## src/rtl/uart_pkg.sv

```systemverilog
// Shared UART types: transmitter states, parity modes and the data-bits encoding.
package uart_pkg;

   typedef enum logic [2:0] {
      IDLE,
      START,
      DATA,
      PARITY,
      STOP
   } state_e;

   localparam logic [1:0] PAR_NONE = 2'b00;
   localparam logic [1:0] PAR_EVEN = 2'b01;
   localparam logic [1:0] PAR_ODD  = 2'b10;

   localparam logic [1:0] BITS_5 = 2'b00;
   localparam logic [1:0] BITS_6 = 2'b01;
   localparam logic [1:0] BITS_7 = 2'b10;
   localparam logic [1:0] BITS_8 = 2'b11;

   // Number of data bits (5..8) selected by a cfg_bits code.
   function automatic logic [3:0] bit_count(input logic [1:0] bits);
      return 4'(bits) + 4'd5;
   endfunction

endpackage

```

## src/rtl/uart_tx_buffered_if.sv

```systemverilog
// Byte write handshake into the buffered UART transmitter.
interface uart_tx_buffered_if;
   logic       s_valid;
   logic [7:0] s_data;
   logic       s_ready;

   modport master (output s_valid, output s_data, input s_ready);
   modport slave  (input s_valid, input s_data, output s_ready);
endinterface

```

## src/rtl/uart_sync_fifo.sv

```systemverilog
// Synchronous FIFO, registered occupancy count; read data is the head entry (no fall-through).
module uart_sync_fifo #(
   parameter int unsigned WIDTH = 8,
   parameter int unsigned DEPTH = 16
) (
   input  logic                   clk,
   input  logic                   rst,
   input  logic                   push,
   input  logic                   pop,
   input  logic [WIDTH-1:0]       wr_data,
   output logic [WIDTH-1:0]       rd_data,
   output logic [$clog2(DEPTH):0] count,
   output logic                   full,
   output logic                   empty
);
   localparam int unsigned AW = $clog2(DEPTH);
   localparam int unsigned CW = AW + 1;

   logic [WIDTH-1:0] mem [DEPTH];
   logic [AW-1:0]    wr_ptr;
   logic [AW-1:0]    rd_ptr;
   logic             do_push;
   logic             do_pop;

   assign full    = (count == CW'(DEPTH));
   assign empty   = (count == '0);
   assign do_push = push && !full;
   assign do_pop  = pop && !empty;
   assign rd_data = mem[rd_ptr];

   always_ff @(posedge clk) begin
      if (!rst) begin
         wr_ptr <= '0;
         rd_ptr <= '0;
         count  <= '0;
      end else begin
         if (do_push) wr_ptr <= wr_ptr + AW'(1);
         if (do_pop)  rd_ptr <= rd_ptr + AW'(1);
         count <= count + CW'(do_push) - CW'(do_pop);
      end
   end

   // Storage is not reset; only the pointers define validity.
   always_ff @(posedge clk) begin
      if (do_push) mem[wr_ptr] <= wr_data;
   end

endmodule

```

## src/rtl/uart_tx_buffered.sv

```systemverilog
// Buffered UART transmitter with runtime frame format; parity support built only
// when UART_TX_PARITY_EN is defined.
module uart_tx_buffered
   import uart_pkg::*;
#(
   parameter int unsigned FIFO_DEPTH = 16,
   parameter int unsigned BAUD_W     = 16
) (
   input  logic                        clk,
   input  logic                        rst,
   input  logic [BAUD_W-1:0]           baud_div,
   input  logic [1:0]                  cfg_bits,
   input  logic                        cfg_stop2,
   input  logic [1:0]                  cfg_parity,
   uart_tx_buffered_if.slave           s,
   output logic [$clog2(FIFO_DEPTH):0] fifo_count,
   output logic                        busy,
   output logic                        tx_done,
   output logic                        tx_o
);
   state_e            state, state_n;
   logic [BAUD_W-1:0] cnt, cnt_n, div_q, div_n;
   logic [7:0]        sh, sh_n;
   logic [2:0]        idx, idx_n, last_q, last_n;
   logic              stop2_q, stop2_n, stop_idx, stop_idx_n;
   logic              tx_n, done_n, load, full, empty;
   logic [7:0]        fifo_rd;
   logic              bit_end;

`ifdef UART_TX_PARITY_EN
   logic par_en_q, par_en_n, odd_q, odd_n, acc, acc_n;
`else
   logic unused_parity;
   assign unused_parity = ^cfg_parity;
`endif

   uart_sync_fifo #(.WIDTH(8), .DEPTH(FIFO_DEPTH)) u_fifo (
      .clk     (clk),
      .rst     (rst),
      .push    (s.s_valid),
      .pop     (load),
      .wr_data (s.s_data),
      .rd_data (fifo_rd),
      .count   (fifo_count),
      .full    (full),
      .empty   (empty)
   );

   assign s.s_ready = !full;
   assign bit_end   = (cnt == div_q - BAUD_W'(1));

   always_ff @(posedge clk) begin
      if (!rst) begin
         state    <= IDLE;
         cnt      <= '0;
         div_q    <= BAUD_W'(2);
         sh       <= '0;
         idx      <= '0;
         last_q   <= '0;
         stop2_q  <= 1'b0;
         stop_idx <= 1'b0;
         tx_o     <= 1'b1;
         tx_done  <= 1'b0;
         busy     <= 1'b0;
`ifdef UART_TX_PARITY_EN
         par_en_q <= 1'b0;
         odd_q    <= 1'b0;
         acc      <= 1'b0;
`endif
      end else begin
         state    <= state_n;
         cnt      <= cnt_n;
         div_q    <= div_n;
         sh       <= sh_n;
         idx      <= idx_n;
         last_q   <= last_n;
         stop2_q  <= stop2_n;
         stop_idx <= stop_idx_n;
         tx_o     <= tx_n;
         tx_done  <= done_n;
         busy     <= (state_n != IDLE);
`ifdef UART_TX_PARITY_EN
         par_en_q <= par_en_n;
         odd_q    <= odd_n;
         acc      <= acc_n;
`endif
      end
   end

   // tx_n is the line level for the coming cycle, so tx_o never lags the state.
   always_comb begin
      state_n    = state;
      cnt_n      = bit_end ? '0 : cnt + BAUD_W'(1);
      div_n      = div_q;
      sh_n       = sh;
      idx_n      = idx;
      last_n     = last_q;
      stop2_n    = stop2_q;
      stop_idx_n = stop_idx;
      tx_n       = 1'b1;
      done_n     = 1'b0;
      load       = 1'b0;
`ifdef UART_TX_PARITY_EN
      par_en_n   = par_en_q;
      odd_n      = odd_q;
      acc_n      = acc;
`endif
      case (state)
         IDLE: begin
            cnt_n = '0;
            load  = !empty;
         end
         START: begin
            tx_n = 1'b0;
            if (bit_end) begin
               state_n = DATA;
               tx_n    = sh[0];
            end
         end
         DATA: begin
            tx_n = sh[0];
            if (bit_end) begin
               sh_n  = {1'b0, sh[7:1]};
               idx_n = idx + 3'd1;
               tx_n  = sh[1];
               if (idx == last_q) begin
                  state_n    = STOP;
                  stop_idx_n = 1'b0;
                  tx_n       = 1'b1;
`ifdef UART_TX_PARITY_EN
                  acc_n = acc ^ sh[0];
                  if (par_en_q) begin
                     state_n = PARITY;
                     tx_n    = acc ^ sh[0] ^ odd_q;
                  end
`endif
               end
`ifdef UART_TX_PARITY_EN
               else begin
                  acc_n = acc ^ sh[0];
               end
`endif
            end
         end
`ifdef UART_TX_PARITY_EN
         PARITY: begin
            tx_n = acc ^ odd_q;
            if (bit_end) begin
               state_n    = STOP;
               stop_idx_n = 1'b0;
               tx_n       = 1'b1;
            end
         end
`endif
         STOP: begin
            if (bit_end) begin
               if (stop2_q && !stop_idx) begin
                  stop_idx_n = 1'b1;
               end else begin
                  done_n  = 1'b1;
                  state_n = IDLE;
                  load    = !empty;
               end
            end
         end
         default: state_n = IDLE;
      endcase

      // Pop and latch the whole frame format so mid-frame config changes are ignored.
      if (load) begin
         state_n = START;
         tx_n    = 1'b0;
         cnt_n   = '0;
         div_n   = (baud_div < BAUD_W'(2)) ? BAUD_W'(2) : baud_div;
         sh_n    = fifo_rd;
         idx_n   = '0;
         last_n  = 3'(bit_count(cfg_bits) - 4'd1);
         stop2_n = cfg_stop2;
`ifdef UART_TX_PARITY_EN
         par_en_n = (cfg_parity == PAR_EVEN) || (cfg_parity == PAR_ODD);
         odd_n    = (cfg_parity == PAR_ODD);
         acc_n    = 1'b0;
`endif
      end
   end

endmodule
```

## src/flat_wrapper.sv

```systemverilog
// flat-port wrapper written by rule: the top's interface ports become plain ports
module uart_tx_buffered_flat import uart_pkg::*;
#(
   parameter int unsigned FIFO_DEPTH = 16,
   parameter int unsigned BAUD_W     = 16
)
  (clk, rst, baud_div, cfg_bits, cfg_stop2, cfg_parity, fifo_count, busy, tx_done, tx_o, s_s_valid, s_s_data, s_s_ready);
  uart_tx_buffered_if s_i ();
  input  logic clk;
  input  logic rst;
  input  logic [BAUD_W-1:0] baud_div;
  input  logic [1:0] cfg_bits;
  input  logic cfg_stop2;
  input  logic [1:0] cfg_parity;
  output logic [$clog2(FIFO_DEPTH):0] fifo_count;
  output logic busy;
  output logic tx_done;
  output logic tx_o;
  input wire logic [$bits(s_i.s_valid)-1:0] s_s_valid;
  input wire logic [$bits(s_i.s_data)-1:0] s_s_data;
  output wire logic [$bits(s_i.s_ready)-1:0] s_s_ready;
  assign s_i.s_valid = s_s_valid;
  assign s_i.s_data = s_s_data;
  assign s_s_ready = s_i.s_ready;
  uart_tx_buffered #(.FIFO_DEPTH(FIFO_DEPTH), .BAUD_W(BAUD_W)) u_core (.clk(clk), .rst(rst), .baud_div(baud_div), .cfg_bits(cfg_bits), .cfg_stop2(cfg_stop2), .cfg_parity(cfg_parity), .s(s_i), .fifo_count(fifo_count), .busy(busy), .tx_done(tx_done), .tx_o(tx_o));
endmodule
```

## config.mk

```make
export PLATFORM = ihp-sg13g2
export DESIGN_NAME = uart_tx_buffered_flat
export DESIGN_NICKNAME = d
export VERILOG_FILES = /design/src/rtl/uart_pkg.sv /design/src/rtl/uart_tx_buffered_if.sv /design/src/rtl/uart_sync_fifo.sv /design/src/rtl/uart_tx_buffered.sv /design/src/flat_wrapper.sv
export SDC_FILE = /design/constraint.sdc
export NUM_CORES = 1
export LEC_CHECK = 0
export BUFFER_PORTS_ARGS = -buffer_cell sg13g2_buf_2
export CAP_MARGIN = 20
export CORE_ASPECT_RATIO = 0.5
export CORE_UTILIZATION = 25
export CTS_BUF_LIST = sg13g2_buf_8
export CTS_CLUSTER_DIAMETER = 150
export DETAILED_ROUTE_END_ITERATION = 10
export SLEW_MARGIN = 5
export SYNTH_ARGS = -nofsm -noshare
export SYNTH_HDL_FRONTEND = slang
export SYNTH_SLANG_ARGS = --single-unit
```

## constraint.sdc

```tcl
create_clock -name clk -period 2.33 [get_ports clk]
set_clock_uncertainty 0.05 [all_clocks]
set_input_delay 0.1165 -clock clk [delete_from_list [all_inputs] [get_ports clk]]
set_output_delay 0.1165 -clock clk [all_outputs]
set_load 0.01 [all_outputs]
```

==> flow_metrics.env, run 1 <==
export IMPL_status="complete, but fails checks"
export IMPL_violations="fanout limit"
export IMPL_layout_setup_ws_ns=0.218
export IMPL_postRouteAntennaNets=0
export IMPL_placedCellCount=1052
export IMPL_via_count=6354
export IMPL_path_max_fanout=8
export IMPL_power_density_nw_per_um2=468
export IMPL_p_comb_frac=0.188
export IMPL_coreArea_sq_um=70100
export IMPL_max_freq_ghz=0.474
export IMPL_critical_path_class="flop to flop"
export IMPL_arrival_ns=2.24
export IMPL_rows=49
export IMPL_synth_cells=821
export IMPL_drcViolationCount=0
export IMPL_crit_chain="or4_1, buf_2, or3_1, mux2_1, o21ai_1, nor4_2, a21o_1, buf_2, buf_2, a22oi_1, o21ai_1"
export IMPL_worstMarginPinSlew_ns=0.507
export IMPL_period_share=0.906
export IMPL_start_util=0.256
export IMPL_ir_worst_vdd_v=0.00445
export IMPL_ys_flop_type="dfrbpq_1"
export IMPL_viasPerCell=5.59
export IMPL_drv_fanout=1
export IMPL_swShare=0.217
export IMPL_die_area_sq_um=93000
export IMPL_synth_distinct_cells=34
export IMPL_netlist_top_cell_by_area="dfrbpq_1"
export IMPL_first_pass_iters=4
export IMPL_cp_end_kind="flop"
export IMPL_place_area_sq_um=19600
export IMPL_wl_um=29900
export IMPL_rsz0062_at_grt="false"
export IMPL_setup_violations=0
export IMPL_instances_no_fill=1137
export IMPL_crit_top_cell="buf_2"
export IMPL_cts_made_buffers=49
export IMPL_boundaryPins=41
export IMPL_cp_slowest_cell="or4_1"
export IMPL_cap_violations=0
export IMPL_clk_path_buf_depth=3
export IMPL_synth_area_leaders="dfrbpq_1, mux2_1, mux4_1, nand2_1, buf_1"
export IMPL_slew_headroom=0.798
export IMPL_slew_viol_final=0
export IMPL_nWellTaps=0
export IMPL_seqPwrFrac=0.560
export IMPL_synth_yosys_seq_area_share=0.543
export IMPL_ctsResizeCount=0
export IMPL_drive_gt1_frac=0.0932
export IMPL_fin_setup_tns_ns=0
export IMPL_synth_top_area_share=0.543
export IMPL_die_w_um=414
export IMPL_diodes=0
export IMPL_htree_levels=5
export IMPL_cpPeakStageDelay_ns=0.27
export IMPL_clk_pin_slew_ns=0.03
export IMPL_grt_max_degree=17
export IMPL_avgSynthCellArea_sq_um=21.9
export IMPL_hold_path_class="input port to flop"
export IMPL_die_y_um=225
export IMPL_internal_power_mw=7.79
export IMPL_clkPwrFrac=0.252
export IMPL_gr_total_overflow=0
export IMPL_fin_nets=1164
export IMPL_syn_area_sq_um=18000
export IMPL_p_sw_mw=2.16
export IMPL_clk_latency_ns=0.31
export IMPL_avgRoutedWirePerCell_um=26.3
export IMPL_antenna_found_initial=0
export IMPL_fin_area_sq_um=21300
export IMPL_synth_warnings=1
export IMPL_tritoncts="done"
export IMPL_drtIter0Drc=255
export IMPL_synth_seq_cells=199
export IMPL_fin_util=0.303
export IMPL_p_leak_nw=3170
export IMPL_power_mw=9.95
export IMPL_root_buffer="buf_8"
export IMPL_port_buffers=38
export IMPL_final_cell_mix="dfrbpq_1, tiehi, mux2_1"
export IMPL_grt_first_pass_wirelength_um=46100
export IMPL_grt_pass1_vias=6683
export IMPL_critPathRequiredTime_ns=2.46
export IMPL_crit_path_start_kind="flop"
export IMPL_fin_crit_ns=2.11
export IMPL_hold_viol_final=0
export IMPL_dp_hpwl_um=21500
export IMPL_cts_sinks=199
export IMPL_pre_cts_slack_ns=0.157
export IMPL_holdWs_ns=0.0890
export IMPL_area_delta_synth_final_pct=18.4
export IMPL_place_gp_congestion=0.441
export IMPL_track_usage=0.0421
-- power groups by stage --
stage / combinational (mW) / sequential, mW / clock (mW)
after CTS: 1.87 / 5.58 / 2.54
after detailed placement: 1.83 / 5.62 / 0
final: 1.87 / 5.58 / 2.51
after global placement: 1.82 / 5.61 / 0
after floorplan: 1.62 / 5.49 / 0
after global routing: 2.08 / 5.62 / 2.68
-- synthesized netlist by cell type, drive strengths merged (2+ instances only) --
cell type	count
nand3	27
or3	2
dfrbpq	199
and2	12
nor2	52
a21oi	38
nand4	7
nor2b	15
inv	14
or4	6
and4	5
a221oi	2
xnor2	22
mux4	40
nand3b	2
o21ai	20
a22oi	5
nor4	15
or2	5
mux2	137
nor3	13
xor2	20
buf	80
and3	5
a21o	3
nand2b	13
nand2	61
-- registers in the layout, summed over array words and instances (netlist names), named ones only --
| register | flops |
|---|---|
| u_core.idx | 3 |
| u_core.state | 3 |
| u_core.div_q | 16 |
| u_core.u_fifo.wr_ptr | 4 |
| u_core.tx_o | 1 |
| u_core.sh | 8 |
| u_core.last_q | 3 |
| u_core.stop2_q | 1 |
| u_core.stop_idx | 1 |
| u_core.cnt | 16 |
| u_core.busy | 1 |
| u_core.tx_done | 1 |
| u_core.u_fifo.mem | 128 |
| u_core.u_fifo.count | 5 |
| u_core.u_fifo.rd_ptr | 4 |
-- final cells by class --
type | count | area, sq um
clock buffer | 49 | 1160
timing repair buffer | 142 | 1400
fill | 4506 | 48900
multi-input combinational | 527 | 7410
clock inverter | 7 | 38.1
sequential | 199 | 9750
inverter | 14 | 76.2
tie | 199 | 1440
-- worst max-delay path, delay by kind of cell (launching register included) --
kind                   cells  cell delay [ns]
multiplexers               1             0.16
AND/OR/NAND/NOR            3             0.69
buffers and inverters      3             0.41
flip-flops                 1             0.19
AO/OA/AOI/OAI              4             0.49
-- kinds of logic after synthesis --
group | after synthesis | synth area share
compound gates | 68 | 0.0360
flops | 199 | 0.543
simple gates | 240 | 0.119
other cells | 1 | 0.000404
xor+xnor | 42 | 0.0339
mux | 177 | 0.223
buf+inv | 94 | 0.0446
-- path summary, 6_finish.rpt --
kind	end	cells past startpoint	slack (ns)	startpoint
worst max register to register	u_core.u_fifo.count[1]$_SDFF_PN0_	11	0.22	u_core.div_q[3]$_SDFFE_PN0P_
worst min-delay path	u_core.u_fifo.count[0]$_SDFF_PN0_	5	0.09	s_s_valid
worst min register to register	u_core.stop_idx$_SDFFE_PN0P_	2	0.24	u_core.stop_idx$_SDFFE_PN0P_
worst max-delay path	u_core.u_fifo.count[1]$_SDFF_PN0_	11	0.22	u_core.div_q[3]$_SDFFE_PN0P_
-- layer usage --
metal | wire, um | vias to the layer above | track usage
Metal5 | 12 | - | 0
Metal3 | 12300 | 67 | 0.0646
Metal2 | 17100 | 2778 | 0.107
Metal1 | - | 3507 | -
Metal4 | 472 | 2 | 0.00131
-- repair_timing --
item / 4_1_cts / 5_1_grt
hold endpoints to repair: 39 / 0
setup endpoints to repair: 0 / 12
setup buffers: 0 / 2
hold buffers: 27 / 0
Power figures use the tool's default switching activity.
==> run 2: changes to the inputs <==
SYNTH_HIERARCHICAL = 1   (was unset)
==> run 2 against run 1 <==
Compared with the run above:
- the run still ends with fanout limit unresolved
- final cell count is 2.3% higher
- non-clock buffer count is 13 lower
- via count is 5.6% higher
- largest cell class unchanged
==> flow_metrics.env, run 2 <==
export IMPL_setup_violations=0
export IMPL_top_register="u_core/u_fifo/mem"
export IMPL_fin_nets=1190
export IMPL_tritoncts="done"
export IMPL_yosys_cell_count_top_type="dfrbpq_1"
export IMPL_die_y_um=226
export IMPL_reg_top3="u_core/u_fifo/mem (128), u_core/cnt (16), u_core/div_q (16)"
export IMPL_dp_hpwl_um=21200
export IMPL_start_util=0.253
export IMPL_place_gp_congestion=0.438
export IMPL_die_w_um=417
export IMPL_violations="fanout limit"
export IMPL_fin_util=0.296
export IMPL_clk_latency_ns=0.32
export IMPL_path_max_fanout=8
export IMPL_ir_worst_vdd_v=0.00437
export IMPL_drcViolationCount=0
export IMPL_reg2reg_slack_ns=0.20
export IMPL_nWellTaps=0
export IMPL_p_leak_nw=3290
export IMPL_synth_common_cells="dfrbpq_1, mux2_1, nand2_1"
export IMPL_track_usage=0.0416
export IMPL_viasPerCell=5.77
export IMPL_final_cell_mix="dfrbpq_1, tiehi, mux2_1"
export IMPL_rows=50
export IMPL_critPathRequiredTime_ns=2.46
export IMPL_port_buffers=38
export IMPL_grt_first_pass_wirelength_um=46900
export IMPL_postRouteAntennaNets=0
export IMPL_arrival_ns=2.26
export IMPL_synth_warnings=5
export IMPL_cts_sinks=199
export IMPL_synth_area_leaders="dfrbpq_1, mux2_1, mux4_1, nand2_1, a21oi_1"
export IMPL_via_count=6712
export IMPL_rsz0062_at_grt="false"
export IMPL_synth_yosys_seq_area_share=0.534
export IMPL_boundaryPins=41
export IMPL_max_freq_ghz=0.470
export IMPL_syn_area_sq_um=18300
export IMPL_critical_path_class="flop to flop"
export IMPL_grt_max_degree=17
export IMPL_synth_top_area_share=0.534
export IMPL_fin_setup_tns_ns=0
export IMPL_avgRoutedWirePerCell_um=25.6
export IMPL_die_area_sq_um=94300
export IMPL_diodes=0
export IMPL_antenna_found_initial=0
export IMPL_worstMarginPinSlew_ns=0.938
export IMPL_root_buffer="buf_8"
export IMPL_synth_cells=850
export IMPL_drv_fanout=1
export IMPL_drive_gt1_frac=0.0911
export IMPL_synth_distinct_cells=37
export IMPL_clk_path_buf_depth=3
export IMPL_cts_made_buffers=49
export IMPL_gr_total_overflow=0
export IMPL_slew_viol_final=0
export IMPL_hold_viol_final=0
export IMPL_htree_levels=5
export IMPL_cap_violations=0
export IMPL_grt_pass1_vias=7221
export IMPL_drtIter0Drc=343
export IMPL_power_mw=8.90
export IMPL_slew_headroom=0.626
export IMPL_area_delta_synth_final_pct=17.0
export IMPL_power_density_nw_per_um2=417
export IMPL_largest_register_ffs=128
export IMPL_ys_flop_type="dfrbpq_1"
export IMPL_coreArea_sq_um=72100
export IMPL_first_pass_iters=5
export IMPL_status="complete, but fails checks"
export IMPL_crit_path_start_kind="flop"
export IMPL_clk_pin_slew_ns=0.03
export IMPL_hold_path_class="input port to flop"
export IMPL_fin_crit_ns=2.13
export IMPL_wl_um=29700
export IMPL_period_share=0.912
export IMPL_netlist_top_cell_by_area="dfrbpq_1"
export IMPL_avgSynthCellArea_sq_um=21.5
export IMPL_cp_end_kind="flop"
export IMPL_synth_seq_cells=199
[run 2: cell types whose count changed after synthesis, sizes merged, moves of 7 or more]
cell,delta
a22oi,+16
nor2,-12
mux4,-8
inv,+20
buf,-11
nand4,+7
[run 2: final timing paths]
kind,from,endpoint,cells past startpoint
worst max register to register,u_core/div_q[5]$_SDFFE_PN0P_,flop,12
worst min register to register,u_core/last_q[2]$_SDFFE_PN0P_,u_core/last_q[2]$_SDFFE_PN0P_,2
worst max-delay path,u_core/div_q[5]$_SDFFE_PN0P_,flop,12
worst min-delay path,s_s_valid,u_core/u_fifo/wr_ptr[2]$_SDFFE_PN0P_,5
[run 2: what timing repair did]
action | in CTS | in global routing
endpoints found under the setup margin | 0 | 20
setup buffers | 0 | 3
gates resized for setup | 0 | 1
hold buffers | 26 | 0
hold endpoints to repair | 33 | 0
[run 2: layer usage]
| metal | GRT usage | up-vias | routed length (um) |
|---|---|---|---|
| Metal5 | 0 | - | 0 |
| Metal4 | 0.000667 | 0 | 700 |
| Metal3 | 0.0682 | 102 | 12900 |
| Metal2 | 0.100 | 2982 | 16100 |
| Metal1 | - | 3628 | - |
[run 2: per-stage QoR]
stage / hold WS, ns / cell area, sq um / worst slack [ns] / std cells
4_1_cts: 0.0137 / 21300 / 0.126 / 1160
3_5_place_dp: 0.239 / 19700 / 0.134 / 1078
5_1_grt: 0.0359 / 21400 / 0.00933 / 1163
2_1_floorplan: 0.157 / 19700 / 0.0785 / 1047
6_report: 0.0402 / 21400 / 0.204 / 1163
3_3_place_gp: 0.236 / 19700 / 0.156 / 1078
[run 2: final cells by class]
| type | instances | area, sq um |
|---|---|---|
| inverters | 34 | 192 |
| fillers | 4668 | 50800 |
| clock inverters | 7 | 38.1 |
| multi-input cells | 546 | 7520 |
| tie cells | 199 | 1440 |
| flip-flops and latches | 199 | 9750 |
| repair buffers | 129 | 1260 |
| clock buffers | 49 | 1160 |
[run 2: worst max-delay path, stage by stage (launching register included)]
cell	delay, ns
dfrbpq_1	0.22
nor4_1	0.23
nand4_1	0.13
buf_2	0.12
xnor2_1	0.07
nand4_1	0.22
a221oi_1	0.21
a21oi_1	0.13
inv_2	0.08
buf_1	0.17
o21ai_1	0.14
or3_1	0.16
a21oi_1	0.08
[run 2: cell families after synthesis]
group | after synthesis | synth area share
flip-flops | 199 | 0.534
multiplexers | 173 | 0.207
buffers and inverters | 103 | 0.0532
other | 2 | 0.000795
AO/OA/AOI/OAI | 92 | 0.0498
AND/OR/NAND/NOR | 240 | 0.123
XOR/XNOR | 41 | 0.0326
[run 2: power breakdown]
part	internal [mW]	switching, mW	total, mW
registers	5.11	0.154	5.26
logic	0.563	0.564	1.13
clock network	1.55	0.959	2.51
total	7.22	1.68	8.90
==> run 3: changes to the inputs <==
HOLD_SLACK_MARGIN = 0.06   (was unset)
==> run 3 against run 2 <==
Compared with the run above:
- the run still ends with fanout limit unresolved
- combinational power about the same
- die area unchanged
- global-route usage unchanged
- fmax about the same
- critical path type unchanged
==> flow_metrics.env, run 3 (synthesized netlist as in run 2, its figures left out) <==
export IMPL_critical_path_class="flop to flop"
export IMPL_reg2reg_slack_ns=0.21
export IMPL_period_share=0.912
export IMPL_critPathRequiredTime_ns=2.46
export IMPL_die_y_um=226
export IMPL_p_leak_nw=3280
export IMPL_rsz0062_at_grt="false"
export IMPL_root_buffer="buf_8"
export IMPL_ff2ff_path_depth=11
export IMPL_cp_slowest_cell="or4_1"
export IMPL_die_area_sq_um=94300
export IMPL_postRouteAntennaNets=0
export IMPL_cp_buffers_inverters=2
export IMPL_slew_headroom=0.626
export IMPL_startpoint="u_core/div_q[0]$_SDFFE_PN0P_"
export IMPL_diodes=0
export IMPL_dp_hpwl_um=21200
export IMPL_max_freq_ghz=0.471
export IMPL_fin_util=0.296
export IMPL_clk_pin_slew_ns=0.03
export IMPL_first_pass_iters=5
export IMPL_boundaryPins=41
export IMPL_largest_register_ffs=128
export IMPL_crit_chain="or4_1, nor4_2, and4_1, nor3_2, nor4_2, a21oi_1, inv_2, buf_1, o21ai_1, or3_1, a21oi_1"
export IMPL_cts_sinks=199
export IMPL_die_w_um=417
export IMPL_setup_violations=0
export IMPL_avgRoutedWirePerCell_um=25.5
export IMPL_pre_cts_slack_ns=0.134
export IMPL_violations="fanout limit"
export IMPL_cpLargestDelayFamily="simple AND/OR/NAND/NOR gates"
export IMPL_start_util=0.253
export IMPL_wl_um=29700
export IMPL_hold_path_class="input port to flop"
export IMPL_grt_max_degree=17
export IMPL_fin_setup_tns_ns=0
export IMPL_drv_fanout=1
export IMPL_drcViolationCount=0
export IMPL_top_register="u_core/u_fifo/mem"
export IMPL_antenna_found_initial=0
export IMPL_arrival_ns=2.26
export IMPL_r2r_start="u_core/div_q[0]$_SDFFE_PN0P_"
export IMPL_cp_depth=11
export IMPL_grt_first_pass_wirelength_um=46900
export IMPL_status="complete, but fails checks"
export IMPL_viasPerCell=5.77
export IMPL_gr_total_overflow=0
export IMPL_crit_path_start_kind="flop"
export IMPL_reg_top3="u_core/u_fifo/mem (128), u_core/cnt (16), u_core/div_q (16)"
export IMPL_htree_levels=5
export IMPL_coreArea_sq_um=72100
export IMPL_grt_pass1_vias=7221
export IMPL_fin_crit_ns=2.12
export IMPL_hold_viol_final=0
export IMPL_area_delta_synth_final_pct=17.1
export IMPL_final_cell_mix="dfrbpq_1, tiehi, mux2_1"
export IMPL_holdWs_ns=0.116
export IMPL_tritoncts="done"
export IMPL_rows=50
export IMPL_fillCellCount=4667
export IMPL_nWellTaps=0
export IMPL_worstMarginPinSlew_ns=0.937
export IMPL_ir_worst_vdd_v=0.00436
export IMPL_fin_nets=1191
export IMPL_port_buffers=38
export IMPL_hold_path_startpoint="baud_div[1]"
export IMPL_clk_latency_ns=0.32
export IMPL_cp_end_kind="flop"
export IMPL_drive_gt1_frac=0.0911
export IMPL_via_count=6717
export IMPL_drtIter0Drc=346
export IMPL_place_gp_congestion=0.438
export IMPL_power_density_nw_per_um2=416
export IMPL_track_usage=0.0416
export IMPL_slew_viol_final=0
export IMPL_path_max_fanout=8
export IMPL_cts_made_buffers=49
export IMPL_clk_path_buf_depth=3
export IMPL_layout_setup_ws_ns=0.206
export IMPL_cap_violations=0
export IMPL_cpPeakStageDelay_ns=0.31
run 3: power by group:
group | total, mW | internal (mW) | switching [mW]
combinational | 1.13 | 0.564 | 0.564
sequential | 5.26 | 5.11 | 0.154
clock | 2.51 | 1.55 | 0.960
total | 8.90 | 7.22 | 1.68
run 3: per-layer routing:
metal   global-route usage  part of all wire  wire, um
Metal5                   0                 0         0
Metal4            0.000667             0.022       654
Metal3              0.0682              0.43     12900
Metal2               0.100              0.54     16200
run 3: worst register-to-register path: stages (launching register included):
cell and delay, ns:
dfrbpq_1 0.23, or4_1 0.31, nor4_2 0.18, and4_1 0.21, nor3_2 0.06, nor4_2 0.19
a21oi_1 0.14, inv_2 0.08, buf_1 0.17, o21ai_1 0.14, or3_1 0.16, a21oi_1 0.08
run 3: what timing repair did:
| item | in CTS | in global routing |
|---|---|---|
| gates resized for setup | 0 | 1 |
| hold buffers | 27 | 0 |
| setup buffers | 0 | 3 |
| setup endpoints to repair | 0 | 20 |
| endpoints found under the hold margin | 37 | 0 |
run 3: worst min-delay path by stage:
stage,cells after the start,end,slack [ns]
floorplan,1,u_core/u_fifo/count[1]$_SDFF_PN0_,0.16
global placement,2,u_core/stop_idx$_SDFFE_PN0P_,0.24
detailed placement,2,u_core/stop_idx$_SDFFE_PN0P_,0.24
CTS,4,u_core/div_q[1]$_SDFFE_PN1P_,0.08
global route,4,u_core/div_q[1]$_SDFFE_PN1P_,0.09
finish,4,u_core/div_q[1]$_SDFFE_PN1P_,0.12
run 3: layout make-up:
class                           count  area, sq um  area share
Tie cell                          199         1440      0.0676
Inverter                           34          192     0.00900
Clock buffer                       49         1160      0.0541
Sequential cell                   199         9750       0.456
Clock inverter                      7         38.1     0.00178
Timing Repair Buffer              130         1280      0.0597
Multi-Input combinational cell    546         7520       0.352
run 3: stage by stage:
step	cells	instance area, sq um	power (mW)
2_1_floorplan	1047	19700	6.12
3_3_place_gp	1078	19700	6.38
3_5_place_dp	1078	19700	6.39
4_1_cts	1161	21400	8.95
5_1_grt	1164	21400	9.25
6_report	1164	21400	8.90
